[src/rtl/multicycle_controller_if.sv]
// Control bundle between the multicycle controller and the shared RV32I datapath.
// master = controller side (drives selects/enables), slave = datapath side.
interface multicycle_controller_if;
   logic [6:0] i_op;
   logic [2:0] i_funct3;
   logic       i_funct7_5;
   logic       i_zero;
   logic       i_mem_ready;
   logic       o_pc_write;
   logic       o_adr_src;
   logic       o_mem_write;
   logic       o_ir_write;
   logic       o_reg_write;
   logic [1:0] o_result_src;
   logic [1:0] o_alu_src_a;
   logic [1:0] o_alu_src_b;
   logic [1:0] o_immsrc;
   logic [2:0] o_alu_ctrl;
   logic       o_illegal;
   logic [3:0] o_state;

   modport master (
      input  i_op, i_funct3, i_funct7_5, i_zero, i_mem_ready,
      output o_pc_write, o_adr_src, o_mem_write, o_ir_write, o_reg_write,
             o_result_src, o_alu_src_a, o_alu_src_b, o_immsrc, o_alu_ctrl,
             o_illegal, o_state
   );

   modport slave (
      output i_op, i_funct3, i_funct7_5, i_zero, i_mem_ready,
      input  o_pc_write, o_adr_src, o_mem_write, o_ir_write, o_reg_write,
             o_result_src, o_alu_src_a, o_alu_src_b, o_immsrc, o_alu_ctrl,
             o_illegal, o_state
   );
endinterface

[src/rtl/multicycle_controller.sv]
// Multicycle RV32I sequencer: Moore FSM with registered per-state controls, stalls on i_mem_ready.
// ILLEGAL_TRAP_EN: when defined, unlisted opcodes enter HALT and set a sticky o_illegal.
module multicycle_controller (
   input  logic i_clk,
   input  logic i_rst,
   multicycle_controller_if.master bus
);

   typedef enum logic [3:0] {
      FETCH    = 4'd0,
      DECODE   = 4'd1,
      MEMADR   = 4'd2,
      MEMREAD  = 4'd3,
      MEMWB    = 4'd4,
      MEMWRITE = 4'd5,
      EXECR    = 4'd6,
      EXECI    = 4'd7,
      ALUWB    = 4'd8,
      BRANCH   = 4'd9,
      JAL      = 4'd10,
      JALRADR  = 4'd11,
      JALRPC   = 4'd12,
      HALT     = 4'd15
   } state_t;

   typedef struct packed {
      logic       adr_src;
      logic       pc_write;
      logic       reg_write;
      logic       mem_write;
      logic [1:0] result_src;
      logic [1:0] alu_src_a;
      logic [1:0] alu_src_b;
      logic [2:0] alu_ctrl;
   } ctrl_t;

   localparam logic [6:0] OP_LOAD  = 7'b0000011;
   localparam logic [6:0] OP_STORE = 7'b0100011;
   localparam logic [6:0] OP_R     = 7'b0110011;
   localparam logic [6:0] OP_I     = 7'b0010011;
   localparam logic [6:0] OP_B     = 7'b1100011;
   localparam logic [6:0] OP_JAL   = 7'b1101111;
   localparam logic [6:0] OP_JALR  = 7'b1100111;

   localparam logic [2:0] ALU_ADD = 3'b000;
   localparam logic [2:0] ALU_SUB = 3'b001;
   localparam logic [2:0] ALU_AND = 3'b010;
   localparam logic [2:0] ALU_OR  = 3'b011;
   localparam logic [2:0] ALU_SLT = 3'b101;

   function automatic logic [2:0] funct_alu(input logic [2:0] f3, input logic op5,
                                            input logic f75);
      logic [2:0] a;
      case (f3)
         3'b000:  a = (op5 & f75) ? ALU_SUB : ALU_ADD;
         3'b010:  a = ALU_SLT;
         3'b110:  a = ALU_OR;
         3'b111:  a = ALU_AND;
         default: a = ALU_ADD;
      endcase
      return a;
   endfunction

   // Static (ungated) control word for the state about to be entered.
   function automatic ctrl_t state_ctrl(input state_t s, input logic [2:0] f3,
                                        input logic op5, input logic f75);
      ctrl_t c;
      c = '0;
      case (s)
         FETCH: begin
            c.alu_src_b  = 2'b10;
            c.result_src = 2'b10;
         end
         DECODE: begin
            c.alu_src_a = 2'b01;
            c.alu_src_b = 2'b01;
         end
         MEMADR: begin
            c.alu_src_a = 2'b10;
            c.alu_src_b = 2'b01;
         end
         MEMREAD:  c.adr_src = 1'b1;
         MEMWB: begin
            c.result_src = 2'b01;
            c.reg_write  = 1'b1;
         end
         MEMWRITE: begin
            c.adr_src   = 1'b1;
            c.mem_write = 1'b1;
         end
         EXECR: begin
            c.alu_src_a = 2'b10;
            c.alu_ctrl  = funct_alu(f3, op5, f75);
         end
         EXECI: begin
            c.alu_src_a = 2'b10;
            c.alu_src_b = 2'b01;
            c.alu_ctrl  = funct_alu(f3, op5, f75);
         end
         ALUWB:    c.reg_write = 1'b1;
         BRANCH: begin
            c.alu_src_a = 2'b10;
            c.alu_ctrl  = ALU_SUB;
         end
         JAL, JALRPC: begin
            c.alu_src_a = 2'b01;
            c.alu_src_b = 2'b10;
            c.pc_write  = 1'b1;
         end
         JALRADR: begin
            c.alu_src_a = 2'b10;
            c.alu_src_b = 2'b01;
         end
         default: c = '0;
      endcase
      return c;
   endfunction

   state_t state;
   state_t state_nxt;
   ctrl_t  ctrl;
   logic   br_eq;
   logic   br_ne;

   always_comb begin
      state_nxt = state;
      case (state)
         FETCH:    state_nxt = bus.i_mem_ready ? DECODE : FETCH;
         DECODE: begin
            case (bus.i_op)
               OP_LOAD, OP_STORE: state_nxt = MEMADR;
               OP_R:              state_nxt = EXECR;
               OP_I:              state_nxt = EXECI;
               OP_B:              state_nxt = BRANCH;
               OP_JAL:            state_nxt = JAL;
               OP_JALR:           state_nxt = JALRADR;
`ifdef ILLEGAL_TRAP_EN
               default:           state_nxt = HALT;
`else
               default:           state_nxt = FETCH;
`endif
            endcase
         end
         MEMADR:   state_nxt = bus.i_op[5] ? MEMWRITE : MEMREAD;
         MEMREAD:  state_nxt = bus.i_mem_ready ? MEMWB : MEMREAD;
         MEMWB:    state_nxt = FETCH;
         MEMWRITE: state_nxt = bus.i_mem_ready ? FETCH : MEMWRITE;
         EXECR:    state_nxt = ALUWB;
         EXECI:    state_nxt = ALUWB;
         ALUWB:    state_nxt = FETCH;
         BRANCH:   state_nxt = FETCH;
         JAL:      state_nxt = ALUWB;
         JALRADR:  state_nxt = JALRPC;
         JALRPC:   state_nxt = ALUWB;
         HALT:     state_nxt = HALT;
         default:  state_nxt = FETCH;
      endcase
   end

`ifdef ILLEGAL_TRAP_EN
   logic illegal_q;
`endif

   always_ff @(posedge i_clk or posedge i_rst) begin
      if (i_rst) begin
         state <= FETCH;
         ctrl  <= state_ctrl(FETCH, 3'b000, 1'b0, 1'b0);
         br_eq <= 1'b0;
         br_ne <= 1'b0;
`ifdef ILLEGAL_TRAP_EN
         illegal_q <= 1'b0;
`endif
      end else begin
         state <= state_nxt;
         ctrl  <= state_ctrl(state_nxt, bus.i_funct3, bus.i_op[5], bus.i_funct7_5);
         br_eq <= (state_nxt == BRANCH) && (bus.i_funct3 == 3'b000);
         br_ne <= (state_nxt == BRANCH) && (bus.i_funct3 == 3'b001);
`ifdef ILLEGAL_TRAP_EN
         illegal_q <= illegal_q | (state_nxt == HALT);
`endif
      end
   end

`ifdef ILLEGAL_TRAP_EN
   assign bus.o_illegal = illegal_q;
`else
   assign bus.o_illegal = 1'b0;
`endif

   // Enables are masked while reset is held so nothing fires with state already forced to FETCH.
   assign bus.o_pc_write  = !i_rst & (ctrl.pc_write
                                      | ((state == FETCH) & bus.i_mem_ready)
                                      | (br_eq & bus.i_zero)
                                      | (br_ne & !bus.i_zero));
   assign bus.o_ir_write  = !i_rst & (state == FETCH) & bus.i_mem_ready;
   assign bus.o_mem_write = !i_rst & ctrl.mem_write;
   assign bus.o_reg_write = !i_rst & ctrl.reg_write;
   assign bus.o_adr_src    = ctrl.adr_src;
   assign bus.o_result_src = ctrl.result_src;
   assign bus.o_alu_src_a  = ctrl.alu_src_a;
   assign bus.o_alu_src_b  = ctrl.alu_src_b;
   assign bus.o_alu_ctrl   = ctrl.alu_ctrl;
   assign bus.o_state      = state;

   always_comb begin
      bus.o_immsrc = 2'b00;
      case (bus.i_op)
         OP_STORE: bus.o_immsrc = 2'b01;
         OP_B:     bus.o_immsrc = 2'b10;
         OP_JAL:   bus.o_immsrc = 2'b11;
         default:  bus.o_immsrc = 2'b00;
      endcase
   end

endmodule
[src/flat_wrapper.sv]
// flat-port wrapper written by rule: the top's interface ports become plain ports
module multicycle_controller_flat 
  (i_clk, i_rst, bus_i_op, bus_i_funct3, bus_i_funct7_5, bus_i_zero, bus_i_mem_ready, bus_o_pc_write, bus_o_adr_src, bus_o_mem_write, bus_o_ir_write, bus_o_reg_write, bus_o_result_src, bus_o_alu_src_a, bus_o_alu_src_b, bus_o_immsrc, bus_o_alu_ctrl, bus_o_illegal, bus_o_state);
  multicycle_controller_if bus_i ();
  input  logic i_clk;
  input  logic i_rst;
  input wire logic [$bits(bus_i.i_op)-1:0] bus_i_op;
  input wire logic [$bits(bus_i.i_funct3)-1:0] bus_i_funct3;
  input wire logic [$bits(bus_i.i_funct7_5)-1:0] bus_i_funct7_5;
  input wire logic [$bits(bus_i.i_zero)-1:0] bus_i_zero;
  input wire logic [$bits(bus_i.i_mem_ready)-1:0] bus_i_mem_ready;
  output wire logic [$bits(bus_i.o_pc_write)-1:0] bus_o_pc_write;
  output wire logic [$bits(bus_i.o_adr_src)-1:0] bus_o_adr_src;
  output wire logic [$bits(bus_i.o_mem_write)-1:0] bus_o_mem_write;
  output wire logic [$bits(bus_i.o_ir_write)-1:0] bus_o_ir_write;
  output wire logic [$bits(bus_i.o_reg_write)-1:0] bus_o_reg_write;
  output wire logic [$bits(bus_i.o_result_src)-1:0] bus_o_result_src;
  output wire logic [$bits(bus_i.o_alu_src_a)-1:0] bus_o_alu_src_a;
  output wire logic [$bits(bus_i.o_alu_src_b)-1:0] bus_o_alu_src_b;
  output wire logic [$bits(bus_i.o_immsrc)-1:0] bus_o_immsrc;
  output wire logic [$bits(bus_i.o_alu_ctrl)-1:0] bus_o_alu_ctrl;
  output wire logic [$bits(bus_i.o_illegal)-1:0] bus_o_illegal;
  output wire logic [$bits(bus_i.o_state)-1:0] bus_o_state;
  assign bus_i.i_op = bus_i_op;
  assign bus_i.i_funct3 = bus_i_funct3;
  assign bus_i.i_funct7_5 = bus_i_funct7_5;
  assign bus_i.i_zero = bus_i_zero;
  assign bus_i.i_mem_ready = bus_i_mem_ready;
  assign bus_o_pc_write = bus_i.o_pc_write;
  assign bus_o_adr_src = bus_i.o_adr_src;
  assign bus_o_mem_write = bus_i.o_mem_write;
  assign bus_o_ir_write = bus_i.o_ir_write;
  assign bus_o_reg_write = bus_i.o_reg_write;
  assign bus_o_result_src = bus_i.o_result_src;
  assign bus_o_alu_src_a = bus_i.o_alu_src_a;
  assign bus_o_alu_src_b = bus_i.o_alu_src_b;
  assign bus_o_immsrc = bus_i.o_immsrc;
  assign bus_o_alu_ctrl = bus_i.o_alu_ctrl;
  assign bus_o_illegal = bus_i.o_illegal;
  assign bus_o_state = bus_i.o_state;
  multicycle_controller u_core (.i_clk(i_clk), .i_rst(i_rst), .bus(bus_i));
endmodule
[config.mk]
export PLATFORM = asap7
export DESIGN_NAME = multicycle_controller_flat
export DESIGN_NICKNAME = d
export VERILOG_FILES = /design/src/rtl/multicycle_controller_if.sv /design/src/rtl/multicycle_controller.sv /design/src/flat_wrapper.sv
export SDC_FILE = /design/constraint.sdc
export NUM_CORES = 1
export LEC_CHECK = 0
export ABC_AREA = 1
export CAP_MARGIN = 20
export CORE_MARGIN = 1.2
export CORE_UTILIZATION = 35
export CORNER = BC
export CTS_BUF_LIST = BUFx8_ASAP7_75t_R
export CTS_CLUSTER_SIZE = 10
export DETAILED_ROUTE_END_ITERATION = 8
export DONT_BUFFER_PORTS = 1
export PLACE_DENSITY_LB_ADDON = 0.12
export SYNTH_ARGS = -nofsm -noshare
export SYNTH_HDL_FRONTEND = slang
export SYNTH_SLANG_ARGS = --single-unit
[constraint.sdc]
# times in ps, capacitances in fF
create_clock -name i_clk -period 570 [get_ports i_clk]
set_input_delay 28.5 -clock i_clk [delete_from_list [all_inputs] [get_ports i_clk]]
set_output_delay 28.5 -clock i_clk [all_outputs]
set_load 1 [all_outputs]
==> load_flow_metrics.sql, run 1 <==
INSERT INTO impl_metrics (metric_group, metric, value, unit) VALUES
('status', 'run_status', 'finished, final reports clean', ''),
('setup_path', 'cp_data_arrival_time', '246', 'ps'),
('timing', 'fin_hold_ws', '3.78', 'ps'),
('power', 'ir_worst_vdd', '1350', 'uV'),
('placement', 'hpwl_detailed', '312', 'um'),
('yosys', 'ys_seq_area_frac', '0.331', ''),
('finish', 'layout.cells.most_common', 'INVx1', ''),
('power', 'power.combinational.fraction', '0.265', ''),
('global_routing', 'grt_max_degree', '21', ''),
('setup_path', 'critical_path.reg2reg.startpoint', 'u_core.bus.o_state[1]$_DFF_PP0_', ''),
('detailed_routing', 'vias', '1247', ''),
('finish', 'fillCellCount', '308', ''),
('detailed_routing', 'detail_route.vias_per_cell', '5.35', ''),
('floorplanning', 'rows', '28', ''),
('detailed_routing', 'drt_pass1_iterations', '2', ''),
('timing', 'worst_slew_pin_slew', '125', 'ps'),
('global_routing', 'top_usage_layer', 'M3', ''),
('power', 'cellPowerDensity', '4640', 'mW/mm^2'),
('min_path', 'holdCritStartpoint', 'bus_i_funct3[0]', ''),
('detailed_routing', 'first_drt_iteration_drcs', '17', ''),
('yosys', 'postSynthRegisterBits', '19', ''),
('setup_path', 'r2r-end', 'u_core.ctrl[10]$_DFF_PP0_', ''),
('flow_run', 'maxCapViolations', '0', ''),
('detailed_routing', 'drc_errors', '0', ''),
('finish', 'design.final.nets', '193', ''),
('yosys', 'yosys.area.top_type', 'DFFASRHQNx1', ''),
('setup_path', 'critical_path_class', 'reg -> reg', ''),
('global_routing', 'grt_pass1_vias', '1271', ''),
('timing', 'final-max-slew-violation-count', '0', ''),
('detailed_routing', 'route.detailed.wl_per_inst', '1.55', 'um'),
('setup_path', 'crit_fanout', '9', ''),
('power', 'clock_network_power_share', '0.369', ''),
('power', 'switching_fraction', '0.364', ''),
('detailed_routing', 'final_antenna_net_count', '0', ''),
('timing', 'finalSetupViolCount', '0', ''),
('timing', 'fin_crit_sh', '0.394', ''),
('yosys', 'yosysUniqueCellTypes', '30', ''),
('timing', 'worst_clock_skew', '1.29', 'ps'),
('timing', 'rsz_0062_raised_after_global_routing', 'false', ''),
('yosys', 'postSynthCellCount', '166', ''),
('finish', 'flow.area_growth_from_synthesis', '8.84', '%'),
('placement', 'place.port_buffers', '0', ''),
('yosys', 'synth.avg_cell_area', '0.131', 'sq um'),
('setup_path', 'crit_path_start_kind', 'flop', ''),
('setup_path', 'ff2ff_setup_slack', '345', 'ps'),
('clock_tree', 'cts_tree', 'done', ''),
('power', 'cell_internal_pwr', '69.9', 'uW'),
('global_routing', 'm4_grt_util', '0.0175', ''),
('global_routing', 'gr-total-overflow', '0', ''),
('finish', 'antenna_cells', '0', ''),
('clock_tree', 'postCtsResizedCells', '0', ''),
('global_routing', 'grt_first_pass_wirelength', '600', 'um'),
('setup_path', 'worstRegToRegCells', '5', ''),
('floorplanning', 'die_y', '10.3', 'um'),
('global_routing', 'grt_use_m3', '0.0898', ''),
('floorplanning', 'design.die.area', '106', 'sq um'),
('timing', 'max_freq', '4450', 'MHz'),
('clock_tree', 'cts_root_buffer', 'BUFx8', ''),
('detailed_routing', 'finalWirelength', '361', 'um'),
('global_routing', 'grt.total_usage', '0.0431', ''),
('yosys', 'synth.top_cells.by_area', 'DFFASRHQNx1, NAND2x1, NAND3x1, NOR2x1, NAND2x2', ''),
('min_path', 'holdPathEnd', 'u_core.br_ne$_DFF_PP0_', ''),
('global_routing', 'grt.m2_usage', '0.0838', ''),
('min_path', 'holdCritPathClass', 'in -> reg', ''),
('timing', 'timing.final.ws_setup', '345', 'ps'),
('placement', 'gp_routability_congestion', '0.498', ''),
('timing', 'post-route-min-period', '225', 'ps'),
('timing', 'final.setup.tns', '0', 'ps'),
('clock_tree', 'clkSinkCount', '19', ''),
('power', 'sequentialPowerShare', '0.365', ''),
('setup_path', 'worst_ep_required_time', '591', 'ps');
-- registers in the layout, indices dropped and copies added (netlist names) --
register and flops:
u_core.bus.o_result_src 2, u_core.bus.o_alu_ctrl 3, u_core.bus.o_adr_src 1, u_core.br_ne 1, u_core.bus.o_state 4, u_core.bus.o_alu_src_b 2
u_core.bus.o_alu_src_a 2, u_core.ctrl 3, u_core.br_eq 1
-- metrics by stage --
step	instance area, sq um	cells	power [mW]
final	23.7	233	0.110
after global routing	23.7	233	0.115
after CTS	23.7	233	0.111
after detailed placement	22.9	226	0.0699
after global placement	22.9	226	0.0697
after floorplan	22.6	184	0.0710
-- synth_stat cells (all sizes together) --
cell type   n
AND2        7
AND3        6
AND4        1
AO21        2
AO32        1
AOI21       9
AOI211      2
BUF        14
DFFASRHQN  19
INV        32
NAND2      26
NAND3       9
NOR2       21
NOR3        6
OA21        2
OAI21       5
OR2         1
TIEHI       1
TIELO       1
XNOR2       1
-- timing repair --
item                                   CTS  global route
setup buffers                            0             0
endpoints found under the hold margin    4             0
hold buffers                             3             0
-- critical path: stages, from the launching register on --
cell and delay (ps):
DFFASRHQNx1 72, NAND2x1 34, NOR2x2 19, AOI21x1 32, XNOR2x2 31, AND3x2 20
-- cells by family after synthesis --
logic type,count (synthesis),synth area share
AND/OR/NAND/NOR,77,0.413
other,2,0.00402
buffers and inverters,46,0.131
flip-flops,19,0.331
AO/OA/AOI/OAI,21,0.114
XOR/XNOR,1,0.00737
-- area by class of cell --
type	count	area (sq um)	share of cell area
sequential	19	7.20	0.304
multi-input combinational	99	11.6	0.490
tie	20	0.875	0.0369
timing repair buffer	3	0.219	0.00923
tap	56	1.63	0.0689
clock buffer	3	0.525	0.0222
inverter	32	1.57	0.0665
clock inverter	1	0.0437	0.00185
-- routing by layer --
layer  routed length (um)  vias up  share of wire
M7                      0        -              0
M6                      0        0              0
M5                     19        0          0.053
M4                     31       17          0.086
M3                    171       58           0.47
M2                    138      674           0.38
M1                      -      498              -
-- power groups by stage --
stage	Combinational, mW	Clock [mW]	Sequential [mW]
finish	0.0292	0.0406	0.0402
CTS	0.0297	0.0416	0.0402
floorplan	0.0313	0	0.0397
global placement	0.0289	0	0.0408
global route	0.0311	0.0431	0.0404
detailed placement	0.0290	0	0.0408
-- worst max path at each step --
stage	start	end	slack [ps]	cells past startpoint
6_report	u_core.bus.o_state[1]$_DFF_PP0_	u_core.ctrl[10]$_DFF_PP0_	345	5
5_1_grt	u_core.bus.o_state[1]$_DFF_PP0_	u_core.ctrl[10]$_DFF_PP0_	337	5
4_1_cts	u_core.bus.o_state[1]$_DFF_PP0_	u_core.bus.o_adr_src$_DFF_PP0_	345	7
3_5_place_dp	u_core.bus.o_state[1]$_DFF_PP0_	u_core.bus.o_adr_src$_DFF_PP0_	346	7
3_3_place_gp	u_core.bus.o_state[1]$_DFF_PP0_	u_core.bus.o_adr_src$_DFF_PP0_	346	7
2_1_floorplan	u_core.bus.o_state[0]$_DFF_PP0_	u_core.ctrl[10]$_DFF_PP0_	367	6
Note: power is estimated with default switching activity, not from simulation.
==> run 2: changes to the inputs <==
==> constraint.sdc (replaced) <==
# times in ps, capacitances in fF
create_clock -name i_clk -period 220 [get_ports i_clk]
set_input_delay 11 -clock i_clk [delete_from_list [all_inputs] [get_ports i_clk]]
set_output_delay 11 -clock i_clk [all_outputs]
set_load 1 [all_outputs]
==> run 2 against run 1 <==
Net effect:
- sequential cell count did not move
- worst setup slack worse by 340 ps
- first-iteration DRC count rose by 12%
- critical path type unchanged
- the flow now finishes with violations (hold timing)
- fmax is 6.0% higher
- largest cell class unchanged
- cell area up 7.4%
- die area unchanged
- highest routed layer unchanged
==> load_flow_metrics.sql, run 2 (synthesis results as in run 1) <==
INSERT INTO impl_metrics (metric_group, metric, value, unit) VALUES
('status', 'run_status', 'complete, but fails checks', ''),
('status', 'failed_checks', 'hold timing', ''),
('finish', 'post_route_cells_drive_above_1_share', '0.315', ''),
('floorplanning', 'ios', '36', ''),
('global_routing', 'grt_first_pass_wirelength', '625', 'um'),
('timing', 'worst_clock_skew', '2.26', 'ps'),
('clock_tree', 'tritoncts.num_buffers', '3', ''),
('timing', 'maxSlewHeadroom', '0.793', ''),
('power', 'ir_worst_vdd', '3040', 'uV'),
('timing', 'final.setup.tns', '0', 'ps'),
('detailed_routing', 'final_antenna_net_count', '0', ''),
('timing', 'max_freq', '4720', 'MHz'),
('detailed_routing', 'finalWirelength', '372', 'um'),
('timing', 'rsz_0062_raised_after_global_routing', 'false', ''),
('timing', 'post-route-min-period', '212', 'ps'),
('detailed_routing', 'drc_errors', '0', ''),
('clock_tree', 'cts_tree', 'done', ''),
('setup_path', 'crit_fanout', '5', ''),
('flow_run', 'maxCapViolations', '0', ''),
('finish', 'layout.cells.most_common', 'INVx1', ''),
('clock_tree', 'clock_path_buffers', '2', ''),
('setup_path', 'critical_path_class', 'reg -> reg', ''),
('min_path', 'holdCritPathClass', 'in -> reg', ''),
('detailed_routing', 'vias', '1338', ''),
('finish', 'antenna_cells', '0', ''),
('global_routing', 'grt.total_usage', '0.0446', ''),
('timing', 'fin_crit_sh', '0.963', ''),
('detailed_routing', 'first_drt_iteration_drcs', '19', ''),
('timing', 'final-max-slew-violation-count', '0', ''),
('global_routing', 'gr-total-overflow', '0', ''),
('finish', 'flow.area_growth_from_synthesis', '16.9', '%'),
('clock_tree', 'worst_skew_pair.late_latency', '34', 'ps'),
('floorplanning', 'die_y', '10.3', 'um'),
('clock_tree', 'cts_htree_levels', '1', ''),
('setup_path', 'worst_ep_required_time', '240', 'ps'),
('timing', 'hold_violations', '1', ''),
('timing', 'finalSetupViolCount', '0', ''),
('timing', 'worst_slew_pin_slew', '66.2', 'ps'),
('setup_path', 'setup.worst_path.start', 'u_core.bus.o_state[0]$_DFF_PP0_', ''),
('power', 'leakage', '13.4', 'nW'),
('floorplanning', 'die_boundary_width', '10.3', 'um'),
('min_path', 'holdCritStartpoint', 'bus_i_op[3]', ''),
('clock_tree', 'postCtsResizedCells', '0', ''),
('placement', 'gp_routability_congestion', '0.500', ''),
('placement', 'hpwl_detailed', '319', 'um'),
('clock_tree', 'cts_root_buffer', 'BUFx8', ''),
('placement', 'place.port_buffers', '0', ''),
('finish', 'largest_reg_flops', '4', ''),
('setup_path', 'cp_data_arrival_time', '232', 'ps'),
('placement', 'dp_cells', '232', ''),
('power', 'cellPowerDensity', '11600', 'mW/mm^2'),
('floorplanning', 'placeableCoreArea', '59.2', 'sq um'),
('finish', 'design.final.nets', '213', ''),
('finish', 'layout.cells.non_filler', '253', ''),
('setup_path', 'crit_path_start_kind', 'flop', ''),
('global_routing', 'grt_pass1_vias', '1318', ''),
('setup_path', 'critical_path.reg2reg.startpoint', 'u_core.bus.o_state[0]$_DFF_PP0_', ''),
('setup_path', 'setup.worst_path.end_class', 'flop', ''),
('clock_tree', 'clkSinkCount', '19', ''),
('finish', 'layout_common_cells', 'INVx1, DFFASRHQNx1, TIEHIx1', ''),
('detailed_routing', 'detail_route.vias_per_cell', '5.29', ''),
('floorplanning', 'design.die.area', '106', 'sq um'),
('global_routing', 'grt_max_degree', '21', ''),
('floorplanning', 'floorplan.initialDensity', '0.368', ''),
('detailed_routing', 'drt_pass1_iterations', '2', ''),
('clock_tree', 'clk_pin_slew', '12', 'ps'),
('power', 'design_power_total', '295', 'uW'),
('floorplanning', 'rows', '28', ''),
('timing', 'fin_hold_ws', '-0.854', 'ps'),
('detailed_routing', 'route.detailed.wl_per_inst', '1.47', 'um');
==> run 2: critical path, stage by stage, from the launching register on <==
cell and delay, ps:
DFFASRHQNx1 62, INVx4 16, NAND2x1 16, NOR2x2 17, AOI21x1 18, BUFx3 22
NOR2x2 10, NAND3x2 11, NOR3x1 10, BUFx2 14
==> run 2: report_power, final <==
| part | total (mW) | internal [mW] | switching [mW] |
|---|---|---|---|
| clock | 0.106 | 0.0629 | 0.0434 |
| combinational | 0.0878 | 0.0298 | 0.0579 |
| sequential | 0.101 | 0.0949 | 0.00584 |
==> run 2: cell type report <==
class / instances / area (sq um)
Clock buffer: 3 / 0.525
Clock inverter: 1 / 0.0437
Fill cell: 333 / 33.8
Inverter: 32 / 1.57
Multi-Input combinational cell: 99 / 11.6
Sequential cell: 19 / 7.20
Tap cell: 56 / 1.63
Tie cell: 20 / 0.875
Timing Repair Buffer: 23 / 1.97
==> run 2: worst paths after layout <==
kind / cells past startpoint / slack [ps] / to
worst min register to register: 4 / 82 / u_core.ctrl[11]$_DFF_PP0_
worst min-delay path: 3 / -0.9 / u_core.bus.o_state[3]$_DFF_PP0_
worst max register to register: 9 / 8 / u_core.br_eq$_DFF_PP0_
worst max-delay path: 9 / 8 / u_core.br_eq$_DFF_PP0_
max in group asynchronous: 4 / 184 / u_core.bus.o_alu_src_b[1]$_DFF_PP1_
min in group asynchronous: 4 / 8 / u_core.bus.o_alu_src_b[0]$_DFF_PP0_
==> run 2: per-layer routing <==
layer	wire length, um	vias up	global-route usage
M4	32	19	0.0160
M2	142	724	0.0931
M3	175	57	0.0870
M5	22	0	0.0216
M1	-	538	-
M6	0	0	0
M7	0	-	0
==> run 2: what timing repair did <==
action | CTS | global route
hold endpoints to repair | 27 | 0
setup buffers | 0 | 2
hold buffers | 15 | 0
setup endpoints to repair | 0 | 2
==> run 2: through the flow <==
step / hold WS, ps / cell area (sq um) / util / worst slack, ps
after floorplan: 8.35 / 22.6 / - / 17.0
after global placement: 9.11 / 23.5 / 0.397 / 12.5
after detailed placement: 9.00 / 23.5 / 0.397 / 9.45
after CTS: 0.0515 / 25.2 / 0.425 / 4.16
after global routing: 1.68 / 25.4 / 0.430 / 0.133
final: -0.854 / 25.4 / 0.430 / 8.10
